### config.mk
export PLATFORM = asap7
export DESIGN_NAME = adcreader_flat
export DESIGN_NICKNAME = d
export VERILOG_FILES = /design/src/rtl/adcreader_if.sv /design/src/rtl/adcreader.sv /design/src/flat_wrapper.sv
export SDC_FILE = /design/constraint.sdc
export NUM_CORES = 1
export LEC_CHECK = 0
export ABC_AREA = 1
export BUFFER_PORTS_ARGS = -buffer_cell BUFx2_ASAP7_75t_R
export CORE_ASPECT_RATIO = 2
export CORE_MARGIN = 1.2
export CORE_UTILIZATION = 60
export CORNER = TC
export DETAILED_ROUTE_END_ITERATION = 12
export PLACE_DENSITY_LB_ADDON = 0.2
export SLEW_MARGIN = 20
export SYNTH_ARGS = -nofsm -noshare
export SYNTH_HDL_FRONTEND = slang
export SYNTH_SLANG_ARGS = --single-unit
### constraint.sdc
# times in ps, capacitances in fF
create_clock -name clk -period 310 [get_ports clk]
set_input_delay 31 -clock clk [delete_from_list [all_inputs] [get_ports clk]]
set_output_delay 31 -clock clk [all_outputs]
set_load 5 [all_outputs]
### src/rtl/adcreader_if.sv
// Bundles the start/sample handshake with the 3-wire ADC serial pins.
// master = capture engine side, slave = ADC plus sample consumer side.
interface adcreader_if #(
  parameter int DATA_BITS = 14
);
  logic                 start;
  logic                 sdata;
  logic                 sclk;
  logic                 cs_n;
  logic                 busy;
  logic [DATA_BITS-1:0] adc_data;
  logic                 valid;

  modport master (
    input  start,
    input  sdata,
    output sclk,
    output cs_n,
    output busy,
    output adc_data,
    output valid
  );

  modport slave (
    output start,
    output sdata,
    input  sclk,
    input  cs_n,
    input  busy,
    input  adc_data,
    input  valid
  );
endinterface

### src/rtl/adcreader.sv
// Serial ADC capture (CPOL=1, MSB first); valid at HALF_PERIOD*(2T+1)+1 cycles after start is accepted.
// No backpressure: start is only accepted while busy is low and is never queued.
module adcreader #(
  parameter int DATA_BITS    = 14,
  parameter int LEAD_BITS    = 2,
  parameter int HALF_PERIOD  = 1,
  parameter int QUIET_CYCLES = 2
) (
  input  logic         clk,
  input  logic         reset,
  adcreader_if.master  bus
);
  localparam int T = LEAD_BITS + DATA_BITS;
  localparam logic [7:0] HP_LOAD = 8'(HALF_PERIOD - 1);
  localparam logic [7:0] Q_LOAD  = 8'((QUIET_CYCLES > 0) ? QUIET_CYCLES - 1 : 0);
  localparam logic [4:0] LAST_BIT = 5'(T - 1);

  typedef enum logic [1:0] {IDLE, SETUP, SHIFT, QUIET} state_t;

  state_t               state, state_nxt;
  logic [7:0]           hp_cnt, hp_nxt;
  logic [4:0]           bit_cnt, bit_nxt;
  logic [7:0]           q_cnt, q_nxt;
  logic [T-1:0]         shreg, sh_nxt;
  logic                 sclk_q, sclk_nxt;
  logic                 cs_n_q, cs_n_nxt;
  logic                 busy_q, busy_nxt;
  logic                 valid_q, valid_nxt;
  logic [DATA_BITS-1:0] data_q, data_nxt;

  always_ff @(posedge clk) begin
    if (reset) begin
      state   <= IDLE;
      hp_cnt  <= '0;
      bit_cnt <= '0;
      q_cnt   <= '0;
      shreg   <= '0;
      sclk_q  <= 1'b1;
      cs_n_q  <= 1'b1;
      busy_q  <= 1'b0;
      valid_q <= 1'b0;
      data_q  <= '0;
    end else begin
      state   <= state_nxt;
      hp_cnt  <= hp_nxt;
      bit_cnt <= bit_nxt;
      q_cnt   <= q_nxt;
      shreg   <= sh_nxt;
      sclk_q  <= sclk_nxt;
      cs_n_q  <= cs_n_nxt;
      busy_q  <= busy_nxt;
      valid_q <= valid_nxt;
      data_q  <= data_nxt;
    end
  end

  always_comb begin
    state_nxt = state;
    hp_nxt    = hp_cnt;
    bit_nxt   = bit_cnt;
    q_nxt     = q_cnt;
    sh_nxt    = shreg;
    sclk_nxt  = sclk_q;
    cs_n_nxt  = cs_n_q;
    busy_nxt  = busy_q;
    valid_nxt = 1'b0;
    data_nxt  = data_q;
    case (state)
      IDLE: begin
        if (bus.start) begin
          state_nxt = SETUP;
          cs_n_nxt  = 1'b0;
          busy_nxt  = 1'b1;
          sclk_nxt  = 1'b1;
          hp_nxt    = HP_LOAD;
        end
      end
      SETUP: begin
        if (hp_cnt == '0) begin
          state_nxt = SHIFT;
          sclk_nxt  = 1'b0;
          hp_nxt    = HP_LOAD;
          bit_nxt   = '0;
        end else begin
          hp_nxt = hp_cnt - 8'd1;
        end
      end
      SHIFT: begin
        if (hp_cnt != '0) begin
          hp_nxt = hp_cnt - 8'd1;
        end else begin
          hp_nxt = HP_LOAD;
          if (!sclk_q) begin
            // Rising sclk edge: the ADC has held this bit for a full low phase.
            sclk_nxt = 1'b1;
            sh_nxt   = {shreg[T-2:0], bus.sdata};
          end else if (bit_cnt == LAST_BIT) begin
            state_nxt = QUIET;
            cs_n_nxt  = 1'b1;
            sclk_nxt  = 1'b1;
            valid_nxt = 1'b1;
            data_nxt  = shreg[DATA_BITS-1:0];
            q_nxt     = Q_LOAD;
          end else begin
            sclk_nxt = 1'b0;
            bit_nxt  = bit_cnt + 5'd1;
          end
        end
      end
      QUIET: begin
        if (q_cnt == '0) begin
          state_nxt = IDLE;
          busy_nxt  = 1'b0;
        end else begin
          q_nxt = q_cnt - 8'd1;
        end
      end
      default: state_nxt = IDLE;
    endcase
  end

  assign bus.sclk     = sclk_q;
  assign bus.cs_n     = cs_n_q;
  assign bus.busy     = busy_q;
  assign bus.valid    = valid_q;
  assign bus.adc_data = data_q;
endmodule

### src/flat_wrapper.sv
// flat-port wrapper written by rule: the top's interface ports become plain ports
module adcreader_flat 
#(
  parameter int DATA_BITS    = 14,
  parameter int LEAD_BITS    = 2,
  parameter int HALF_PERIOD  = 1,
  parameter int QUIET_CYCLES = 2
)
  (clk, reset, bus_start, bus_sdata, bus_sclk, bus_cs_n, bus_busy, bus_adc_data, bus_valid);
  adcreader_if #(.DATA_BITS(DATA_BITS)) bus_i ();
  input  logic clk;
  input  logic reset;
  input wire logic [$bits(bus_i.start)-1:0] bus_start;
  input wire logic [$bits(bus_i.sdata)-1:0] bus_sdata;
  output wire logic [$bits(bus_i.sclk)-1:0] bus_sclk;
  output wire logic [$bits(bus_i.cs_n)-1:0] bus_cs_n;
  output wire logic [$bits(bus_i.busy)-1:0] bus_busy;
  output wire logic [$bits(bus_i.adc_data)-1:0] bus_adc_data;
  output wire logic [$bits(bus_i.valid)-1:0] bus_valid;
  assign bus_i.start = bus_start;
  assign bus_i.sdata = bus_sdata;
  assign bus_sclk = bus_i.sclk;
  assign bus_cs_n = bus_i.cs_n;
  assign bus_busy = bus_i.busy;
  assign bus_adc_data = bus_i.adc_data;
  assign bus_valid = bus_i.valid;
  adcreader #(.DATA_BITS(DATA_BITS), .LEAD_BITS(LEAD_BITS), .HALF_PERIOD(HALF_PERIOD), .QUIET_CYCLES(QUIET_CYCLES)) u_core (.clk(clk), .reset(reset), .bus(bus_i));
endmodule
==> flow_results.org, run 1 <==
** Layout
- Measured on the finished design, the core utilization comes to 0.685.
- Leading cell type in the layout, fill and taps excluded :: DFFHQNx1_ASAP7_75t_R
- Highest-count cells in the layout ignoring fill and taps :: DFFHQNx1_ASAP7_75t_R, INVx1_ASAP7_75t_R, NOR2x1_ASAP7_75t_R
- Compared with the post-synthesis result, the final layout area differs by 9.94%.
- In the final design database the tool counted 363 nets.
- Of the cells placed in the final design, the portion with a size suffix greater than 1 is 0.311.
- Final std cells w/o fill :: ~450
- Final antenna diode count :: 0

** GRT
- Global-route usage over all layers :: 0.0692
- Via count of the first global-routing pass :: approximately 2.5k
- First-pass GRT wire length :: 1080 um
- Entering global routing, the biggest net connects 29 pins.
- After global routing the overflow that remains totals 0.

** Job
- Max-cap check violation count :: 0

** Logic synthesis
- For this run, the number of Yosys warnings is 1.
- Mean cell area of the mapped netlist :: around 0.13 sq um
- Post-synthesis instance area :: 43.0 sq um
- Portion of the post-synthesis area used by sequential elements :: 0.373
- Flop and latch count out of synthesis :: 55
- Gate count after technology mapping :: roughly 340
- Distinct cell type count after synthesis :: 25
- Net count after synthesis :: 340

** Floorplan
- Die Span Y :: ~14 um
- Measured along the x axis, the die boundary spans 8.38 um.
- Die area :: 120 sq um
- FP Rows :: 43
- Starting density of the core :: 0.623
- Area of the core :: 69.0 sq um
- In this run the count of I/O pins placed on the die edge is 22.

** CTS
- Clock tree synthesis selected as its root buffer the cell BUFx4_ASAP7_75t_R.
- Clock tree from TritonCTS :: done
- Once the clock tree was built, the setup fixing pass inserted 0 buffers.
- Skew-Pair Late Insertion Delay :: 61 ps
- Clock buffers created by TritonCTS :: 5
- CTS clock-pin slew for the worst setup and hold paths :: 32 ps
- CTS HTree Levels :: 2
- No sink is reached through more buffers than the 2 on the longest clock path.
- Number of clock sinks :: 55

** Detailed routing
- After detailed routing, the average wire length per cell comes to 1.41 um.
- Once detail routing completed, the nets flagged for antenna violations numbered 0.
- For this block, the initial DRC count from the detailed router was 26.
- After detailed routing, the number of remaining DRC violations is 0.
- TritonRoute pass-1 iters :: 2
- Routed Wire Length :: roughly 630 um
- Mean number of vias per cell :: 5.70
- The routed layout has roughly 2.5k vias.

** Timing
- Adding up every negative setup slack in the final design gives 0 ps.
- The total count of max-transition violations in the final report came to 0.
- Crit share post-route :: 0.904
- Shortest period the worst path allows :: 280 ps
- The worst pin sits at a relative slew slack of 0.664.
- Across all setup checks in the final design, the least slack found is 29.7 ps.
- Setup repair after global routing missed its margin :: false
- Highest attainable clock frequency :: 3.57 GHz
- Number of failing hold endpoints at the final stage :: 0
- For the pin with the worst max-slew slack, the measured transition is around 110 ps.
- Across the routed clock network, the largest skew measured is 4.50 ps.
- Number of endpoints failing setup at the final stage :: 0

** Worst setup path
- Data required time of the worst path :: 356 ps
- Walking the worst path, the cells encountered are NAND2x2, INVx6, NAND2x2, OAI21x1, NAND2x2, NAND2x1, AOI21x1.
- For this run, the slowest stage of the critical path takes 81 ps.
- STA classifies the critical path endpoint as a flip-flop.
- Most used cell, CP :: NAND2x2_ASAP7_75t_R
- Crit path launch type :: flip-flop
- Endpoint arrival time on the critical path :: 326 ps
- Maximum fanout encountered on the critical timing path :: 9
- The critical path is of the flip-flop to flip-flop type.
- Cell with the largest stage delay on the worst path :: DFFHQNx1_ASAP7_75t_R

** Placement
- Place WS :: 30.2 ps
- PortBufs :: 21
- Total instance count after detailed placement :: 437
- At the end of routability-driven placement, the weighted congestion stood at 0.481.
- After legalization and detailed placement, the total HPWL measured 497 um.

** Power
- IR analysis of the VDD net gives a maximum drop of ~0.0043 V.
- Power density over cell area :: 18,100 mW/mm^2
- In this run the static leakage power is around 42 nW.

** Outcome
- The flow ran to the end, and the final reports show no timing, DRC or antenna violations.

** Min path
- The worst hold path belongs to the class input pin to flip-flop.
[critical path, delay by kind of cell, from the launching register on]
kind | cells | cell delay (ps)
simple gates | 4 | 114
compound gates | 2 | 49
flops | 1 | 81
buf+inv | 1 | 18
[Yosys cell counts (all sizes together)]
master	instances	share of area
NOR2	46	0.10
INV	53	0.056
NOR3	1	0.0037
XNOR2	1	0.0037
OR3	3	0.0061
OR4	2	0.0054
AO21	4	0.0081
AND3	3	0.0061
AND4	1	0.0024
OA21	26	0.062
OAI21	30	0.081
BUF	13	0.034
NAND3	9	0.034
AND2	24	0.049
XOR2	3	0.011
NAND2	31	0.077
DFFHQN	55	0.37
AOI21	31	0.084
[worst paths after layout]
kind	endpoint	cells after the start	slack, ps	from
min reg2reg	u_core.hp_cnt[7]$_SDFFE_PP0P_	2	66	u_core.hp_cnt[7]$_SDFFE_PP0P_
min	u_core.shreg[0]$_SDFFE_PP0P_	3	5	bus_sdata
max	u_core.bit_cnt[3]$_SDFFE_PP0P_	7	30	u_core.state[0]$_SDFFE_PP0P_
max reg2reg	u_core.bit_cnt[3]$_SDFFE_PP0P_	7	30	u_core.state[0]$_SDFFE_PP0P_
[power breakdown]
part           leakage [nW]  switching [mW]  internal, mW
Combinational          29.1           0.280         0.154
Clock                  1.21          0.0723        0.0477
Sequential             12.1          0.0350         0.266
Total                  42.4           0.388         0.468
[per-layer routing]
layer  wire length, um  global-route usage
M2                 215               0.122
M3                 365               0.163
M4                  27              0.0207
M5                  21              0.0250
M6                   0                   0
M7                   0                   0
[registers in the layout, indices dropped and copies added, names as in the netlist]
| signal | cells |
|---|---|
| u_core.bus.cs_n | 1 |
| u_core.bit_cnt | 5 |
| u_core.hp_cnt | 8 |
| u_core.state | 2 |
| u_core.q_cnt | 8 |
| u_core.bus.busy | 1 |
| u_core.shreg | 14 |
| u_core.bus.valid | 1 |
| u_core.bus.sclk | 1 |
| u_core.bus.adc_data | 14 |
[timing repair]
action	CTS	global route
hold buffers	1	0
resized for setup	0	0
endpoints found under the hold margin	1	0
endpoints found under the setup margin	0	0
[cell families after synthesis]
| kind of cell | Yosys count | share of synthesized area |
|---|---|---|
| simple gates | 120 | 0.286 |
| compound gates | 91 | 0.235 |
| buf+inv | 66 | 0.0903 |
| flops | 55 | 0.373 |
| xor+xnor | 4 | 0.0149 |
[metrics by stage]
stage / hold slack [ps] / power (mW) / area (sq um)
6_report: 5.12 / 0.856 / 47.2
5_1_grt: 1.02 / 0.888 / 47.2
4_1_cts: 3.95 / 0.862 / 47.2
3_5_place_dp: 58.6 / 0.749 / 46.2
3_3_place_gp: 58.5 / 0.743 / 46.2
2_1_floorplan: 41.8 / 0.715 / 43.0
[area by class of cell]
class	count	area, sq um
clock buffer	6	0.714
clock inverter	2	0.233
fill	386	21.7
inverter	53	2.42
multi-input combinational	215	23.1
sequential	55	16.0
tap	86	2.51
timing repair buffer	29	2.27
Power figures use the tool's default switching activity.
==> inputs of run 2 (changes only) <==
- CORE_MARGIN: 1.2 -> 1
- MAX_ROUTING_LAYER: unset -> M5
==> run 2 against run 1 <==
Via count increased by 0.31%. Clock skew decreased by 0.60 ps. Flip-flop and latch count unchanged. Sequential share of layout area increased by 0.084 points. Core utilization decreased by 1.7 points. Clock-buffer cell count unchanged.
==> flow_results.org, run 2 (synthesis results as in run 1) <==
** Worst setup path
- The path depth of the worst reg2reg path was 5 (-2).
- The required time at the worst-slack endpoint was 358 ps (+2 ps).
- Following the worst setup path forward leads to its endpoint at u_core.shreg[0]$_SDFFE_PP0P_.
- Critical register-to-register path startpoint :: u_core.state[1]$_SDFFE_PP0P_
- Crit path kind :: flip-flop to flip-flop
- STA classifies the critical path endpoint as a flip-flop.
- Critical R2R Capture :: u_core.shreg[0]$_SDFFE_PP0P_
- Register-to-register setup slack :: 27 ps (-3 ps)
- The worst setup path is launched from a flip-flop.
- The critical path starts at u_core.state[1]$_SDFFE_PP0P_.
- Endpoint arrival time on the critical path :: 331 ps (+5 ps)
- Maximum fanout encountered on the critical timing path :: 28 (+19)

** Floorplan
- FP Rows :: 44 (+2.3%)
- The initial cell density of the core came to 0.609 (-0.0142).
- Top-level I/O count :: 22 (unchanged)
- Area of the core :: 70.6 sq um (+2.3%)
- Die W :: 7.98 um (-4.8%)
- Die area :: 111 sq um (-7.4%)
- Die Span Y :: 14.0 um (-2.8%)

** Timing
- Shortest period the worst path allows :: 283 ps (+2.56 ps)
- The clock skew after layout came to 3.90 ps (-0.600 ps).
- The relative max-transition margin was 0.624 (-0.0408).
- The worst hold margin is 7.77 ps (+2.64 ps).
- The post-route clock period utilization was 0.913 (+0.00827).
- Final total negative setup slack :: 0 ps (unchanged)
- The final number of hold-violating endpoints was 0 (unchanged).
- The total count of max-transition violations in the final report was 0 (unchanged).
- Highest attainable clock frequency :: 3.53 GHz (-0.91%)
- Number of endpoints failing setup at the final stage :: 0 (unchanged)
- Setup repair after global routing missed its margin :: false
- The setup slack of the critical path after layout is 27.1 ps (-2.56 ps).
- Worst Max-Slew Pin Slew :: 120 ps (+13.1 ps)

** Min path
- The min-delay analysis places its worst path in the category input pin to flip-flop.
- The worst hold path begins at bus_sdata.

** CTS
- Max Root-Sink Buffers :: 2 (unchanged)
- The number of buffers inserted by post-CTS setup repair was 0 (unchanged).
- CTS placed an instance of BUFx4_ASAP7_75t_R at the clock tree root.
- Number of clock sinks :: 55 (unchanged)
- Clock tree from TritonCTS :: done
- The total CTS buffers is 5 (unchanged).
- The source-to-sink clock delay at the later pin of the worst-skew pair is 60 ps (about the same).
- CTS clock-pin slew for the worst setup and hold paths :: 31 ps (about the same)
- The number of H-tree levels was 2 (unchanged).

** Placement
- The placed wire-length estimate after detailed placement is 436 um (-12%).
- Place WS :: 29.1 ps (-1.04 ps)
- The number of buffers added on ports is 21 (unchanged).
- Last weighted congestion value of the routability-driven placer :: 0.520 (+8.1%)
- The number of instances in the placed design was 437 (unchanged).

** Layout
- Number of fill cells :: 410 (+6.2%)
- The fraction of layout cells with a size suffix above 1 was 0.307 (-0.00385).
- The total inserted antenna cells came to 0 (unchanged).
- The area growth from synthesis to layout is 9.67%.
- The count of placed standard cells in the final layout, fillers left out came to 446 (unchanged).
- Final layout net count :: 361 (-0.55%)
- Leading cell type in the layout, fill and taps excluded :: DFFHQNx1_ASAP7_75t_R
- In the layout the commonest cells are DFFHQNx1_ASAP7_75t_R, INVx1_ASAP7_75t_R, NOR2x1_ASAP7_75t_R.

** GRT
- Global-route usage over all layers :: 0.0904 (+0.0211)
- The global-route wire length before repair was 1020 um (-5.4%).
- Pin count of the biggest net entering global routing :: 30 (+3.4%)
- Global-route congestion overflow total :: 0 (unchanged)
- The number of global-route vias before repair is 2,434 (-4.5%).

** Detailed routing
- Residual antenna-violating net count after detailed routing :: 0 (unchanged)
- TritonRoute pass-1 iters :: 3 (+1)
- The average via count per standard cell was 5.72 (+0.31%).
- The total routed wirelength was 575 um (-8.7%).
- Routed wirelength normalized by instance count :: 1.29 um (-8.7%)
- The total vias in the final route was 2,551 (+0.31%).
- The remaining design rule violation count was 0 (unchanged).
- Violation count after the first detailed-route iteration :: 45 (+73%)
- The M2 routed wirelength after detailed routing is 233 um (+8.4%).
- M4 Wirelength :: 27 um (unchanged)
- Wire length on M3 :: 296 um (-19%)

** Outcome
- The flow ran to the end, and the final reports show no timing, DRC or antenna violations.

** Job
- Max-cap check violation count :: 0 (unchanged)

** Power
- The clock network fraction of total power was 0.136 (-0.004).
- The overall power after layout is 0.851 mW (-0.59%).
- Switching share of power :: 0.452 (-0.00132)
- The reported net switching power was 0.384 mW (-0.88%).
- Power density over cell area :: 18,100 mW/mm^2 (-0.35%)
- Pint :: 0.467 mW (-0.35%)
- Share of power burned in registers :: 0.355 (+0.003)
- The combinational group share of total power is 0.510 (+0.002).
- Worst supply voltage drop on vdd :: 0.00425 V (-2.1%)
- Leak :: 42.0 nW (-0.97%)
[run 2: power groups by stage]
stage / Sequential [mW] / Clock, mW / Combinational [mW]
6_report: 0.302 / 0.115 / 0.434
4_1_cts: 0.302 / 0.117 / 0.436
3_5_place_dp: 0.312 / 0 / 0.434
5_1_grt: 0.304 / 0.123 / 0.458
2_1_floorplan: 0.306 / 0 / 0.409
3_3_place_gp: 0.311 / 0 / 0.427
[run 2: routing by layer]
| layer | share of wire | track usage | vias to the layer above |
|---|---|---|---|
| M4 | 0.047 | 0.0145 | 18 |
| M5 | 0.030 | 0.0281 | 0 |
| M3 | 0.51 | 0.143 | 65 |
| M1 | - | - | 1096 |
| M7 | 0 | - | - |
| M2 | 0.41 | 0.151 | 1372 |
| M6 | 0 | - | 0 |
[run 2: worst min path at each step]
stage                                         endpoint  cells past startpoint  slack [ps]
after floorplan           u_core.shreg[0]$_SDFFE_PP0P_                      1          42
after global placement    u_core.shreg[0]$_SDFFE_PP0P_                      2          59
after detailed placement  u_core.shreg[0]$_SDFFE_PP0P_                      2          59
after CTS                 u_core.shreg[0]$_SDFFE_PP0P_                      3           6
after global routing      u_core.shreg[0]$_SDFFE_PP0P_                      3           5
final                     u_core.shreg[0]$_SDFFE_PP0P_                      3           8
[run 2: final cells by class]
class	instances	area [sq um]	area share
clock buffer	6	0.714	0.0152
clock inverter	2	0.175	0.00371
inverter	53	2.42	0.0514
sequential	55	16.0	0.340
tap	88	2.57	0.0545
multi-input combinational	215	23.1	0.489
timing repair buffer	27	2.16	0.0458
[run 2: what timing repair did]
action	4_1_cts	5_1_grt
endpoints found under the hold margin	1	0
hold buffers	1	0
gates resized for setup	0	0
endpoints found under the setup margin	0	0
[run 2: metrics by stage]
stage / area, sq um / util
2_1_floorplan: 43.0 / -
3_3_place_gp: 46.2 / 0.654
3_5_place_dp: 46.2 / 0.654
4_1_cts: 47.1 / 0.668
5_1_grt: 47.1 / 0.668
6_report: 47.1 / 0.668
[run 2: worst max-delay path, stage by stage, from the launching register on]
cell and delay, ps:
DFFHQNx1_ASAP7_75t_R 79, INVx3_ASAP7_75t_R 18, NAND2x2_ASAP7_75t_R 35, NOR2x1_ASAP7_75t_R 30
NAND2x2_ASAP7_75t_R 64, OA21x2_ASAP7_75t_R 40
==> inputs of run 3 (changes only) <==
- RECOVER_POWER: unset -> 50
- SLEW_MARGIN: 20 -> unset
==> run 3 against run 2 <==
Hold slack gained 0.054 ps. Sequential share of layout area grew 0.053 points. Total power is essentially flat. Final cell count is the same. Die area is the same. Routed wire length grew 0.35%. Combinational power is essentially flat. Fmax is essentially flat. First-iteration DRC count is the same. Global-route usage is the same. Flip-flop and latch count is the same. Cell area shrank 0.15%. Critical endpoint unchanged.
==> flow_results.org, run 3 (synthesis results as in run 1) <==
** Layout
- The total inserted antenna cells is 0 (unchanged).
- Share of layout cells above drive strength 1 :: 0.304 (-0.00279)
- Leaving out fill and tap cells, the most frequent cells in the layout are DFFHQNx1_ASAP7_75t_R, INVx1_ASAP7_75t_R, NOR2x1_ASAP7_75t_R.
- Synthesis-to-finish area growth :: 9.50%
- Final layout net count :: 361 (unchanged)
- Final std cells w/o fill :: 446 (unchanged)
- Leading cell type in the layout, fill and taps excluded :: DFFHQNx1_ASAP7_75t_R

** Detailed routing
- The average via count per standard cell is 5.74 (+0.43%).
- Number of vias in the routed layout :: 2,562 (+0.43%)
- The number of DRC markers in iteration 0 is 45 (unchanged).
- Wire length on M3 :: 299 um (+1.0%)
- TritonRoute pass-1 iters :: 2 (-1)
- The mean routed wirelength per cell came to 1.29 um (+0.35%).
- The total M4 wirelength after detailed routing came to 28 um (+3.7%).
- Drt drc :: 0 (unchanged)
- The M2 routed wirelength after detailed routing was 232 um (-0.43%).
- The total routed wirelength came to 577 um (+0.35%).
- Residual antenna-violating net count after detailed routing :: 0 (unchanged)

** Floorplan
- The die width is 7.98 um (unchanged).
- The number of ports placed on the die boundary came to 22 (unchanged).
- The initial cell density of the core is 0.609 (unchanged).
- Die Span Y :: 14.0 um (unchanged)
- Die area :: 111 sq um (unchanged)
- Area of the core :: 70.6 sq um (unchanged)
- FP Rows :: 44 (unchanged)

** Power
- Power density over cell area :: 18,100 mW/mm^2 (+0.11%)
- The leakage component of the power was 41.9 nW (-0.23%).
- Worst supply voltage drop on vdd :: 0.00424 V (-0.30%)
- The overall power after layout came to 0.850 mW (about the same).

** CTS
- The count of clock tree sinks was 55 (unchanged).
- The maximum count of clock buffers along a single path is 2 (unchanged).
- Setup bufs post-CTS :: 0 (unchanged)
- Clock root buffer master :: BUFx4_ASAP7_75t_R
- The number of H-tree levels is 2 (unchanged).
- The register clock-pin slew on the reported worst setup and hold paths is 31 ps (about the same).
- Skew-Pair Late Insertion Delay :: 60 ps (about the same)
- Clock buffers created by TritonCTS :: 5 (unchanged)
- Clock tree from TritonCTS :: done

** Timing
- The final number of hold-violating endpoints was 0 (unchanged).
- Setup repair after global routing missed its margin :: false
- Shortest period the worst path allows :: 283 ps (+0.106 ps)
- The post-route clock period utilization was 0.913 (about the same).
- The post-route setup TNS came to 0 ps (unchanged).
- Worst Max-Slew Pin Slew :: 121 ps (+0.0587 ps)
- Worst hold slack :: 7.82 ps (+0.0544 ps)
- Worst Setup Slack, final :: 27.0 ps (-0.106 ps)
- The relative max-transition margin is 0.623 (about the same).
- The clock skew after layout is 4.03 ps (+0.131 ps).
- The total count of max-transition violations in the final report is 0 (unchanged).
- The final number of setup-violating endpoints is 0 (unchanged).
- Highest attainable clock frequency :: 3.53 GHz (about the same)

** Job
- Max-cap check violation count :: 0 (unchanged)

** GRT
- Global-route congestion overflow total :: 0 (unchanged)
- First-pass GRT wire length :: 1020 um (unchanged)
- Global-route usage over all layers :: 0.0904 (unchanged)
- The number of global-route vias before repair came to 2,434 (unchanged).
- The pin count of the biggest net entering global routing was 30 (unchanged).

** Min path
- The startpoint identified for the worst hold timing path is bus_sdata.
- Type of the worst min-delay path :: input pin to flip-flop

** Worst setup path
- The required time at the worst-slack endpoint is 358 ps (about the same).
- Worst Setup SP :: u_core.state[1]$_SDFFE_PP0P_
- The top fanout value on the critical path came to 28 (unchanged).
- The worst setup path is captured at a flip-flop.
- Critical register-to-register path startpoint :: u_core.state[1]$_SDFFE_PP0P_
- Crit path kind :: flip-flop to flip-flop
- The critical path data arrival time came to 331 ps (about the same).
- STA classifies the critical path startpoint as a flip-flop.

** Placement
- The routability congestion estimate came to 0.520 (unchanged).
- The number of instances in the placed design was 437 (unchanged).
- The number of buffers added on ports came to 21 (unchanged).
- The placed wire-length estimate after detailed placement came to 436 um (unchanged).
- The minimum setup slack after placement came to 29.1 ps (unchanged).

** Outcome
- The run finished with clean final reports.
## run 3: cell count changes in the layout (fill, tap and decap cells not counted)
cell	change
NOR2x1_ASAP7_75t_R	+1
NOR2x2_ASAP7_75t_R	-1
BUFx2_ASAP7_75t_R	+1
BUFx3_ASAP7_75t_R	-1
## run 3: worst max-delay path, cell delays in order (launching register included)
cell                  delay (ps)
DFFHQNx1_ASAP7_75t_R          79
INVx3_ASAP7_75t_R             18
NAND2x2_ASAP7_75t_R           35
NOR2x1_ASAP7_75t_R            30
NAND2x2_ASAP7_75t_R           64
OA21x2_ASAP7_75t_R            40
## run 3: metrics by stage
stage	cell area, sq um	utilization
global placement	46.2	0.654
CTS	47.1	0.668
detailed placement	46.2	0.654
floorplan	43.0	-
finish	47.0	0.667
global route	47.0	0.667
## run 3: final timing paths
path | to | slack, ps | cells after the start
worst max-delay path | u_core.shreg[0]$_SDFFE_PP0P_ | 27 | 5
worst min-delay path | u_core.shreg[0]$_SDFFE_PP0P_ | 8 | 3
worst max register to register | u_core.shreg[0]$_SDFFE_PP0P_ | 27 | 5
worst min register to register | u_core.bus.cs_n$_SDFFE_PP1P_ | 67 | 3
## run 3: layout make-up
type / instances / area (sq um)
fill: 411 / 23.5
multi-input combinational: 215 / 23.0
sequential: 55 / 16.0
tap: 88 / 2.57
inverter: 53 / 2.42
timing repair buffer: 27 / 2.14
clock buffer: 6 / 0.714
clock inverter: 2 / 0.175
## run 3: repair_timing
item / in CTS / in global routing
resized for setup: 0 / 0
hold endpoints to repair: 1 / 0
hold buffers: 1 / 0
## run 3: layer usage
metal | track usage | part of all wire | vias to the layer above
M1 | - | - | 1096
M5 | 0.0281 | 0.029 | 0
M7 | - | 0 | -
M2 | 0.151 | 0.40 | 1376
M3 | 0.143 | 0.52 | 71
M4 | 0.0145 | 0.049 | 19
M6 | - | 0 | 0
## run 3: power by group
| part | internal (mW) | switching (mW) |
|---|---|---|
| logic | 0.154 | 0.280 |
| registers | 0.266 | 0.0354 |
| clock network | 0.0464 | 0.0688 |
